===== config.mk =====
export PLATFORM = ihp-sg13g2
export DESIGN_NAME = alu32_flags
export DESIGN_NICKNAME = d
export VERILOG_FILES = /design/src/rtl/alu_pkg.sv /design/src/rtl/alu32_addsub.sv /design/src/rtl/alu32_flags.sv
export SDC_FILE = /design/constraint.sdc
export NUM_CORES = 1
export LEC_CHECK = 0
export ABC_AREA = 0
export CAP_MARGIN = 0
export CORE_ASPECT_RATIO = 1.4
export CORE_MARGIN = 20
export CORE_UTILIZATION = 65
export DETAILED_ROUTE_END_ITERATION = 10
export DONT_BUFFER_PORTS = 1
export GPL_ROUTABILITY_DRIVEN = 0
export GPL_TIMING_DRIVEN = 0
export HOLD_SLACK_MARGIN = 0.15
export PLACE_DENSITY = 0.8
export SLEW_MARGIN = 40
export SYNTH_ARGS = -nofsm -noshare
export SYNTH_HDL_FRONTEND = slang
export SYNTH_SLANG_ARGS = --single-unit

===== constraint.sdc =====
create_clock -name clk -period 3.55 [get_ports clk]
set_clock_uncertainty 0.1 [all_clocks]
set_input_delay 0.355 -clock clk [delete_from_list [all_inputs] [get_ports clk]]
set_output_delay 0.355 -clock clk [all_outputs]
set_load 0.01 [all_outputs]

===== src/rtl/alu_pkg.sv =====
// rtl/alu_pkg.sv - opcode encodings, flag layout and shared constants for alu32_flags
package alu_pkg;

    localparam int WIDTH  = 32;
    localparam int SHAMT_W = 5;
    localparam int CC_BIT = 4;

    localparam logic [5:0] OP_ADD  = 6'b000000;
    localparam logic [5:0] OP_AND  = 6'b000001;
    localparam logic [5:0] OP_OR   = 6'b000010;
    localparam logic [5:0] OP_XOR  = 6'b000011;
    localparam logic [5:0] OP_SUB  = 6'b000100;
    localparam logic [5:0] OP_ANDN = 6'b000101;
    localparam logic [5:0] OP_ORN  = 6'b000110;
    localparam logic [5:0] OP_XNOR = 6'b000111;
    localparam logic [5:0] OP_ADDX = 6'b001000;
    localparam logic [5:0] OP_SUBX = 6'b001100;
    localparam logic [5:0] OP_SLL  = 6'b100101;
    localparam logic [5:0] OP_SRL  = 6'b100110;
    localparam logic [5:0] OP_SRA  = 6'b100111;

    // Bit positions of the flags when packed as {n, z, v, c}.
    localparam int FLAG_N = 3;
    localparam int FLAG_Z = 2;
    localparam int FLAG_V = 1;
    localparam int FLAG_C = 0;

    typedef struct packed {
        logic n;
        logic z;
        logic v;
        logic c;
    } flags_t;

endpackage


===== src/rtl/alu32_addsub.sv =====
// rtl/alu32_addsub.sv - 33-bit add/subtract core producing sum, carry/borrow and overflow
module alu32_addsub
    import alu_pkg::*;
(
    input  logic [WIDTH-1:0] a,
    input  logic [WIDTH-1:0] b,
    input  logic             sub,
    input  logic             cin,
    output logic [WIDTH-1:0] sum,
    output logic             carry,
    output logic             ovf
);

    logic [WIDTH-1:0] b_eff;
    logic             cin_eff;
    logic [WIDTH:0]   sum33;

    // A - B - cin is computed as A + ~B + !cin; the borrow is then the
    // inverted carry out of the top bit.
    assign b_eff   = sub ? ~b : b;
    assign cin_eff = sub ? ~cin : cin;
    assign sum33   = {1'b0, a} + {1'b0, b_eff} + {{WIDTH{1'b0}}, cin_eff};

    assign sum   = sum33[WIDTH-1:0];
    assign carry = sub ? ~sum33[WIDTH] : sum33[WIDTH];

    // Overflow when the effective operands share a sign the result does not.
    assign ovf = (a[WIDTH-1] == b_eff[WIDTH-1]) && (sum[WIDTH-1] != a[WIDTH-1]);

endmodule


===== src/rtl/alu32_flags.sv =====
// rtl/alu32_flags.sv - 32-bit integer ALU with registered N/Z/V/C condition codes
module alu32_flags
    import alu_pkg::*;
(
    input  logic             clk,
    input  logic             rst_n,
    input  logic [WIDTH-1:0] a_in,
    input  logic [WIDTH-1:0] b_in,
    input  logic [5:0]       opcode,
    input  logic             carry_in,
    output logic [WIDTH-1:0] result,
    output logic             n,
    output logic             z,
    output logic             v,
    output logic             c
);

    logic [5:0]         base_op;
    logic [SHAMT_W-1:0] shamt;
    logic               as_sub;
    logic               as_cin;
    logic [WIDTH-1:0]   as_sum;
    logic               as_carry;
    logic               as_ovf;
    logic               op_valid;
    logic               op_arith;
    logic               cc_load;
    flags_t             flags_d;
    flags_t             flags_q;

    // Fold the set-cc variants onto their base code; shift codes keep bit5.
    assign base_op = opcode[5] ? opcode : {2'b00, opcode[3:0]};
    assign shamt   = b_in[SHAMT_W-1:0];

    // Bit2 of the low code selects subtract for SUB/SUBX, bit3 selects the
    // X variants that consume carry_in; other ops ignore the adder output.
    assign as_sub = opcode[2];
    assign as_cin = opcode[3] ? carry_in : 1'b0;

    alu32_addsub u_addsub (
        .a     (a_in),
        .b     (b_in),
        .sub   (as_sub),
        .cin   (as_cin),
        .sum   (as_sum),
        .carry (as_carry),
        .ovf   (as_ovf)
    );

    always_comb begin
        result   = '0;
        op_valid = 1'b1;
        op_arith = 1'b0;
        case (base_op)
            OP_ADD, OP_ADDX,
            OP_SUB, OP_SUBX: begin
                result   = as_sum;
                op_arith = 1'b1;
            end
            OP_AND:  result = a_in & b_in;
            OP_OR:   result = a_in | b_in;
            OP_XOR:  result = a_in ^ b_in;
            OP_ANDN: result = a_in & ~b_in;
            OP_ORN:  result = a_in | ~b_in;
            OP_XNOR: result = ~(a_in ^ b_in);
            OP_SLL:  result = a_in << shamt;
            OP_SRL:  result = a_in >> shamt;
            OP_SRA:  result = $unsigned($signed(a_in) >>> shamt);
            default: op_valid = 1'b0;
        endcase
    end

    // Shifts live at bit5=1, so they can never hit the cc path.
    assign cc_load = op_valid && !opcode[5] && opcode[CC_BIT];

    always_comb begin
        flags_d   = '0;
        flags_d.n = result[WIDTH-1];
        flags_d.z = (result == '0);
        flags_d.v = op_arith ? as_ovf   : 1'b0;
        flags_d.c = op_arith ? as_carry : 1'b0;
    end

    always_ff @(posedge clk or negedge rst_n) begin
        if (!rst_n) begin
            flags_q <= '0;
        end else if (cc_load) begin
            flags_q <= flags_d;
        end
    end

    assign n = flags_q.n;
    assign z = flags_q.z;
    assign v = flags_q.v;
    assign c = flags_q.c;

endmodule


Word-level counts from Yosys, hierarchy flattened. Cells that the tools add are included.

Memories: 0. Input bits: 73. Latch bits: 0. ROM bits: 0. Bits in writable memories: 0. Flip-flop bits (word level): 4. Output and inout bits: 36.

Reduce and logical (&&, ||, !) cells: 8. Multiply operators: 0. Eq/ne operators: 14. Divide/modulo/power cells: 0. Muxes and demuxes: 10. Shift-type cells: 3. Order comparisons: 0. Add/subtract/negate cells: 2. Bitwise gates (word level): 9.

Operators by type and width (count): $pmux 32 s10 (1); $and 32x32->32 (2); $not 32->32 (2); $or 32x32->32 (2); $add 32x32->33 (1); $add 33x1->33 (1); $logic_not 32->1 (1); $mux 32 (1); $shl 32x5->32 (1); $shr 32x5->32 (1); $sshr 32x5->32 (1); $xor 32x32->32 (1); $eq 6x3->1 const B (4); $eq 6x6->1 const B (3); $reduce_or 13->1 (1); $eq 6x2->1 const B (2); $eq 6x4->1 const B (2); $mux 1 (7); $eq 6x1->1 const B (1); $logic_not 6->1 (1); $mux 6 (1); $reduce_or 4->1 (1); $logic_and 1x1->1 (3); $not 1->1 (2); 3 further kinds (3).

Depth between registers and ports, before layout. Gate-level depths: netlist of the first run.

Word-level depth: 7. Depth in mapped cells: 19.

By module. Synthesis of the first run repeated with hierarchy kept, for this count alone.

Cells, all modules: 1432. Area total of the unflattened synthesis: 17341.8 µm².

Modules (own cells, without submodules): alu32_flags (cells an instance 836, instances 1, area each 11451.4 µm²); alu32_addsub (cells an instance 596, instances 1, area each 5890.4 µm²).

Worst setup path before layout of the first run. Ideal clock, no wire load.

Path type: in2reg. Start point: in b_in[1]. End point: reg flags_q, in the netlist z. Path slack: 0.675 ns. Stages on the path: 16. Buffers on the path: 6. Data required time: 3.321 ns. Data arrival time: 2.646 ns. Cells stage by stage: buf_4 buf_4 buf_2 buf_2 buf_2 buf_1 mux4_1 o21ai_1 o21ai_1 nand2_1 nand4_1 or4_1 nor4_1 and4_1 nand4_1 o21ai_1.

Longest elaborated chain between the ends: 6.

RTL lines: from (decl) (RTL line alu32_flags.sv:8) `input logic [WIDTH-1:0] b_in,`; $not 32->32 (RTL line alu32_addsub.sv:20) `assign b_eff = sub ? ~b : b;`; $mux 32 (RTL line alu32_addsub.sv:20); $add 32x32->33 (RTL line alu32_addsub.sv:22) `assign sum33 = {1'b0, a} + {1'b0, b_eff} + {{WIDTH{1'b0}}, cin_eff};`; $add 33x1->33 (RTL line alu32_addsub.sv:22); $pmux 32 s10 (*) (RTL line alu32_flags.sv:54) `case (base_op)`; net result[19] (RTL line alu32_flags.sv:11) `output logic [WIDTH-1:0] result,`; $logic_not 32->1 (*) (RTL line alu32_flags.sv:79) `flags_d.z = (result == '0);`; to (signal assigned) (RTL line alu32_flags.sv:88) `flags_q <= flags_d;`; to (decl) (RTL line alu32_flags.sv:29) `flags_t flags_q;`.

The timed path passes the listed nets; every way through them passes the cells marked *. A chain may end at the register's enable or synchronous reset.

Worst setup path after layout of the first run.
Start point: in opcode[1]. End point: reg flags_q, in the netlist z.

RTL lines: from (decl) (RTL line alu32_flags.sv:9) `input logic [5:0] opcode,`; $mux 6 (*) (RTL line alu32_flags.sv:32) `assign base_op = opcode[5] ? opcode : {2'b00, opcode[3:0]};`; $eq 6x4->1, or another cell as far along (RTL line alu32_flags.sv:54); $reduce_or 4->1; $pmux 32 s10 (*) (RTL line alu32_flags.sv:54); net result[17] (RTL line alu32_flags.sv:11); $logic_not 32->1 (*) (RTL line alu32_flags.sv:79).

Marked as above.

==> summary.txt, run 1 <==
Crit Path Category: in2reg
Slew Viols, Final: 0
global route overflow: 0
clock power share: 0.058
Rel. slew slack: 0.837
number of global-route vias before repair: 12.5k
Worst EP required: 3.43 ns
status: completed
Worst EP arrival: 3.42 ns
VDD IR max: 4020 µV
drt pass-1 iters: 7
CORE AREA: 0.0269 mm²
leakage power: 537 nW
# hold bufs at CTS: 0
Die X: 180 µm
sw frac: 0.536
area leader, netlist: mux4_1
synthesized area: 0.0179 mm²
Post-Syn Nets: 1705
Remaining DRCs: 0
clk root buf: buf_8
Finished Layout Cells: 1822
fin crit period: 3.54 ns
CP peak stage delay: 0.24 ns
Avg Cell Area, Syn: 11.0 µm²
Synth Register Bits: 4
Critical Path Fanout Max: 8
Via density: 7.92
share of cells above drive strength 1: 0.0944
synth unique cells: 38
TritonCTS Sinks: 4
IO Count: 109
most frequent cell on the critical path: buf_2
clk slew on worst S/H paths: 0.02 ns
drt wl/cell: 37.6 µm
CP Capture Type: flop
ANT nets after route: 0
Syn. warnings: 1
Internal: 0.633 mW
Total GRT Usage: 0.205
initial DRC count: 2163
starting density of the core: 0.664
pin count of the biggest net entering global routing: 9
dpl cells: 1778
Fmax: 0.283 GHz
sequential fraction of the synthesis area: 0.0110
pwr/cell area: 67.4 mW/mm²
global-route wire length before repair: 96400 µm
top_reg_cell synth: dfrbpq_1
part of the power in combinational logic: 0.892
final WL: 68400 µm
Psw: 0.733 mW
fin crit share: 0.997
Die Y: 236 µm
number of diodes: 0
Final setup viols: 0
Util after Layout: 0.753
Buf/Inv on CP: 9
Vias: 14.4k
Clock Latency Late Sink: 0.12 ns
Crit-path slowest cell: and4_1
worst slew pin tran: 0.409 ns
startpoint class of the critical path: input pin
die area: 0.0426 mm²
port buffer count: 0
Worst Hold Class: in2async
synthesis-to-layout area growth: 13.4%
Tapcells: 0
row cnt: 51
Max H-tree Level: 1
post-synth top area share: 0.117
Synth Instances: 1632
Layout fillers: 1350
antenna violations before repair: 0
Nets: 1897
final hold violation count: 0
top post-synthesis cells by area: mux4_1 (12%), mux2_1 (9.3%), o21ai_1 (8.4%)
CTS tree: built
Max Cap Viol: 0
ordered cell list for the critical path: buf_2 -> buf_1 -> inv_2 -> buf_1 -> buf_2 -> buf_1 -> buf_2 -> buf_2 -> buf_2 -> mux2_1 -> o21ai_1 -> a22oi_1 -> o21ai_1 -> a21oi_1 -> o21ai_1 -> nor4_2 -> and4_1 -> nand4_1 -> o21ai_1
max-fanout violation count: 0
CTS max path bufs: 2
HPWL after detailed placement: 56000 µm
delay-heaviest family, CP: buffers and inverters
part of the power in registers: 0.050
total CTS buffers: 3
## power by group through the flow
stage / registers, mW / clock network, mW / logic, mW
2_1_floorplan: 0.0678 / 0 / 0.788
3_3_place_gp: 0.0686 / 0 / 1.01
3_5_place_dp: 0.0686 / 0 / 1.09
4_1_cts: 0.0682 / 0.0797 / 1.12
5_1_grt: 0.0684 / 0.0811 / 1.28
6_report: 0.0680 / 0.0798 / 1.22
## sequential cells by signal, indices dropped and copies added (netlist names)
name	cells
n	1
z	1
c	1
v	1
## per-layer routing
metal,part of all wire,global-route usage,routed length (µm)
Metal4,0.23,0.104,15700
Metal2,0.38,0.482,25700
Metal3,0.38,0.269,25700
Metal5,0.019,0.00538,1320
## cells in the final DEF (no fill, tap or decap), types with 5 or more instances in the layout
cell type / count
buf_1: 288
o21ai_1: 166
a21oi_1: 145
nand2_1: 135
nor2_1: 116
mux2_1: 91
buf_2: 80
nand3_1: 69
a22oi_1: 60
mux4_1: 55
xnor2_1: 52
nand2b_1: 51
inv_1: 50
and2_1: 48
xor2_1: 47
nor3_1: 44
nor2b_1: 40
a21o_1: 36
a221oi_1: 35
buf_8: 30
or2_1: 29
nand4_1: 26
buf_4: 24
nor4_1: 16
nand3b_1: 13
or3_1: 10
buf_16: 9
and4_1: 9
and3_1: 8
nor4_2: 8
or4_1: 7
a21oi_2: 5
## logic make-up (layout without fill, tap and decap cells)
logic type / after synthesis / in the layout / share of synthesized area
simple gates: 640 / 640 / 0.318
flops: 4 / 4 / 0.0110
buf+inv: 295 / 485 / 0.129
compound gates: 447 / 447 / 0.251
xor+xnor: 99 / 99 / 0.0804
mux: 147 / 147 / 0.211
## final timing paths
| kind | end | slack, ns | start | depth (start not counted) |
|---|---|---|---|---|
| max | z$_DFFE_PN0P_ | 0.01 | opcode[1] | 19 |
| min | c$_DFFE_PN0P_ | 0.23 | rst_n | 0 |
| max reg2reg | z$_DFFE_PN0P_ | 2.99 | z$_DFFE_PN0P_ | 2 |
| min reg2reg | z$_DFFE_PN0P_ | 0.23 | z$_DFFE_PN0P_ | 2 |
| max in group asynchronous | v$_DFFE_PN0P_ | 3.10 | rst_n | 0 |
| min in group clk | z$_DFFE_PN0P_ | 0.23 | z$_DFFE_PN0P_ | 2 |
## worst register-to-register path, delay by kind of cell (launching register included)
family | cells | stage delay [ns]
compound gates | 1 | 0.04
flops | 1 | 0.21
simple gates | 1 | 0.07
## through the flow
stage | area (µm²) | power (mW) | setup TNS, ns | hold WS (ns) | setup WS [ns]
after floorplan | 17900 | 0.856 | 0 | 0.187 | 0.675
after global placement | 17900 | 1.08 | -0.401 | 0.221 | -0.401
after global routing | 20300 | 1.43 | -0.00952 | 0.227 | -0.00527
after detailed placement | 18900 | 1.15 | -18.82 | 0.225 | -1.60
after CTS | 19500 | 1.27 | 0 | 0.230 | 0.0176
final | 20300 | 1.37 | 0 | 0.228 | 0.0102
## timing repair
item	4_1_cts	5_1_grt
setup endpoints to repair	30	3
gates cloned	0	0
setup buffers	7	40
pin swaps	25	43
resized for setup	106	66
## final cells by class
type,count,area (µm²),share of cell area
flip-flops and latches,4,196,0.00967
repair buffers,193,2030,0.100
inverters,54,305,0.0150
multi-input cells,1333,15500,0.764
clock buffers,3,70.8,0.00349
plain buffers,235,2180,0.107
## synthesized netlist by cell type, types with 2 or more instances
master	count
nand3b_1	13
nand2_2	2
o21ai_1	166
a22oi_1	60
buf_1	177
nand4_1	26
xor2_1	47
a21o_1	36
xnor2_1	52
nor3_1	45
dfrbpq_1	4
or3_1	11
inv_2	3
nand3_1	69
inv_1	50
nand2_1	136
or2_1	29
nor4_1	22
nor4_2	2
a221oi_1	35
and3_1	8
buf_2	49
and4_1	10
mux4_1	55
buf_4	11
mux2_1	92
nand2b_1	52
nor2_1	118
or4_1	7
a21oi_1	149
buf_8	3
nor2b_1	40
and2_1	48
Note: power is estimated with default switching activity, not from simulation.
==> run 2: changes to the inputs <==
--- a/config.mk
+++ b/config.mk
@@ -6,17 +6,18 @@
 export NUM_CORES = 1
 export LEC_CHECK = 0
 export ABC_AREA = 0
+export BUFFER_PORTS_ARGS = -buffer_cell sg13g2_buf_2
 export CAP_MARGIN = 0
 export CORE_ASPECT_RATIO = 1.4
 export CORE_MARGIN = 20
 export CORE_UTILIZATION = 65
 export DETAILED_ROUTE_END_ITERATION = 10
-export DONT_BUFFER_PORTS = 1
 export GPL_ROUTABILITY_DRIVEN = 0
 export GPL_TIMING_DRIVEN = 0
 export HOLD_SLACK_MARGIN = 0.15
-export PLACE_DENSITY = 0.8
+export PLACE_DENSITY = 0.84
 export SLEW_MARGIN = 40
 export SYNTH_ARGS = -nofsm -noshare
 export SYNTH_HDL_FRONTEND = slang
+export SYNTH_HIERARCHICAL = 1
 export SYNTH_SLANG_ARGS = --single-unit
==> summary.txt, run 2 <==
status: complete, but fails checks
failing checks: setup timing
sequential fraction of the synthesis area: 0.0113
Via density: 8.16
clock power share: 0.055
row cnt: 50
Worst EP arrival: 3.62 ns
number of diodes: 0
final total power: 1.42 mW
final worst slack: -0.168 ns
drt wl/cell: 40.4 µm
largest family of logic cells by synthesized area: simple AND/OR/NAND/NOR gates
Clock Latency Late Sink: 0.12 ns
Critical Path Fanout Max: 8
Slew Viols, Final: 0
synth unique cells: 36
most frequent cells after synthesis: nand2_1 (128), o21ai_1 (113), nor2_1 (100)
synthesis-to-layout area growth: 17.7%
crit path to: z$_DFFE_PN0P_
Post-Syn Nets: 1505
CP Capture Type: flop
r2r worst-path depth: 2
Remaining DRCs: 0
Synth Register Bits: 4
ordered cell list for the critical path: buf_2 -> buf_8 -> xnor2_1 -> nand3b_1 -> a221oi_1 -> buf_4 -> o21ai_1 -> nand4_1 -> nand3_1 -> o21ai_1 -> buf_2 -> nand3_1 -> and2_2 -> o21ai_1 -> xnor2_1 -> a221oi_1 -> nand3b_1 -> buf_4 -> nor4_2 -> nand4_1 -> nor4_2 -> a21o_1
clk root buf: buf_8
Setup crit start: a_in[3]
Worst EP required: 3.45 ns
leakage power: 503 nW
Max Cap Viol: 0
fin crit period: 3.72 ns
Metal2 WL: 24800 µm
drt pass-1 iters: 6
part of the power in combinational logic: 0.898
final WL: 69600 µm
Worst Hold Class: reg2reg
Syn. warnings: 4
part of the power in registers: 0.047
pwr/cell area: 69.8 mW/mm²
antenna violations before repair: 0
Die Y: 233 µm
most frequent cell on the critical path: o21ai_1
HPWL after detailed placement: 56700 µm
most frequent cell after synthesis: nand2_1
Die X: 178 µm
placed cell areas: 0.0190 mm²
Crit Path Category: in2reg
most frequent cells in the layout: buf_1 (237), buf_2 (150), nand2_1 (126), o21ai_1 (113), nor2_1 (99)
ANT nets after route: 0
Total GRT Usage: 0.213
port buffer count: 91
delay-heaviest family, CP: simple AND/OR/NAND/NOR gates
Util after Layout: 0.784
number of global-route vias before repair: 12.3k
Metal3 routed WL: 24000 µm
area leader, netlist: mux4_1
CTS tree: built
r2r setup slk: 2.94 ns
Crit-path slowest cell: a221oi_1
top_reg_cell synth: dfrbpq_1
share of cells above drive strength 1: 0.161
Finished Cell Area: 0.0204 mm²
Buf/Inv on CP: 5
Nets: 1799
routed length on Metal4: 18200 µm
post-synthesis compound-gate area fraction: 0.197
IO Count: 109
fin crit share: 1.05
initial DRC count: 2249
pin count of the biggest net entering global routing: 9
max-fanout violation count: 0
CTS max path bufs: 2
CORE AREA: 0.0260 mm²
mux cell area share after synthesis: 0.247
Simple-Gate Fraction of Synth Area: 0.295
most common cell after layout, fill and taps aside: buf_1
Max H-tree Level: 1
Reg2Reg Launch Point: n$_DFFE_PN0P_
Psw: 0.733 mW
Internal: 0.691 mW
TritonCTS Sinks: 4
worst reg2reg path endpoint: n$_DFFE_PN0P_
critical path depth: 22
post-synth top area share: 0.141
final hold violation count: 0
global-route wire length before repair: 96700 µm
unrepaired setup endpoints after global routing: yes
synthesized area: 0.0173 mm²
clk slew on worst S/H paths: 0.02 ns
Tapcells: 0
global route overflow: 0
total CTS buffers: 3
Layout fillers: 1206
XOR/XNOR share of the synthesized area: 0.107
Fmax: 0.269 GHz
VDD IR max: 1210 µV
Final setup viols: 4
startpoint class of the critical path: input pin
die area: 0.0415 mm²
CP peak stage delay: 0.26 ns
Rel. slew slack: 0.720
Avg Cell Area, Syn: 12.1 µm²
worst slew pin tran: 0.701 ns
Synth Instances: 1432
Vias: 14.1k
top post-synthesis cells by area: mux4_1 (14%), mux2_1 (10%), o21ai_1 (5.9%)
sw frac: 0.515
starting density of the core: 0.666
run 2: cell count changes after synthesis, moves of 12 or more:
cell	before	now
buf_8	3	17
xnor2_1	52	70
nand4_1	26	39
buf_4	11	36
nor4_1	22	8
o21ai_1	166	113
nor2b_1	40	28
nor3_1	45	30
buf_1	177	73
a21oi_1	149	96
nor2_1	118	100
run 2: metrics by stage:
| stage | worst slack [ns] | std cells | setup TNS [ns] | hold WS [ns] |
|---|---|---|---|---|
| final | -0.168 | 1724 | -0.320 | 0.199 |
| after detailed placement | -1.99 | 1642 | -33.13 | 0.175 |
| after floorplan | 0.447 | 1432 | 0 | 0.187 |
| after global routing | -0.239 | 1724 | -1.01 | 0.206 |
| after CTS | 0.00258 | 1685 | 0 | 0.197 |
| after global placement | -0.449 | 1523 | -1.05 | 0.175 |
run 2: cells by family after synthesis:
group	Yosys count
buf+inv	233
mux	165
xor+xnor	128
simple gates	571
flops	4
compound gates	331
run 2: worst min path at each step:
stage,from,endpoint,slack [ns],depth (start not counted)
after detailed placement,c$_DFFE_PN0P_,c$_DFFE_PN0P_,0.18,2
after global routing,c$_DFFE_PN0P_,c$_DFFE_PN0P_,0.21,2
after global placement,v$_DFFE_PN0P_,v$_DFFE_PN0P_,0.17,2
after CTS,c$_DFFE_PN0P_,c$_DFFE_PN0P_,0.20,2
final,c$_DFFE_PN0P_,c$_DFFE_PN0P_,0.20,2
after floorplan,v$_DFFE_PN0P_,v$_DFFE_PN0P_,0.19,2
run 2: final cells by class:
cell class,instances,area (µm²),area share
inverters,50,278,0.0136
clock buffers,3,70.8,0.00347
flip-flops and latches,4,196,0.00960
repair buffers,291,2700,0.132
plain buffers,181,2400,0.118
multi-input cells,1195,14800,0.724
run 2: power groups by stage:
stage,registers (mW),clock network [mW],logic (mW)
floorplan,0.0676,0,0.767
global placement,0.0669,0,1.05
detailed placement,0.0672,0,1.12
CTS,0.0669,0.0785,1.17
global route,0.0671,0.0814,1.32
finish,0.0670,0.0783,1.28
run 2: routing by layer:
metal | part of all wire | GRT usage | up-vias
Metal1 | - | - | 5792
Metal2 | 0.36 | 0.479 | 6119
Metal3 | 0.35 | 0.275 | 1725
Metal4 | 0.26 | 0.128 | 437
Metal5 | 0.038 | 0.00610 | -
run 2: tightest hold or removal path, delay by kind of cell, from the launching register on:
kind	cells	cell delay (ns)
compound gates	1	0.04
flops	1	0.17
simple gates	1	0.04
run 2: repair_timing:
item,in CTS,in global routing
endpoints found under the hold margin,0,0
gates resized for setup,54,40
gates cloned,0,0
setup buffers,40,49
pin swaps,35,62
hold buffers,0,0
endpoints found under the setup margin,31,10
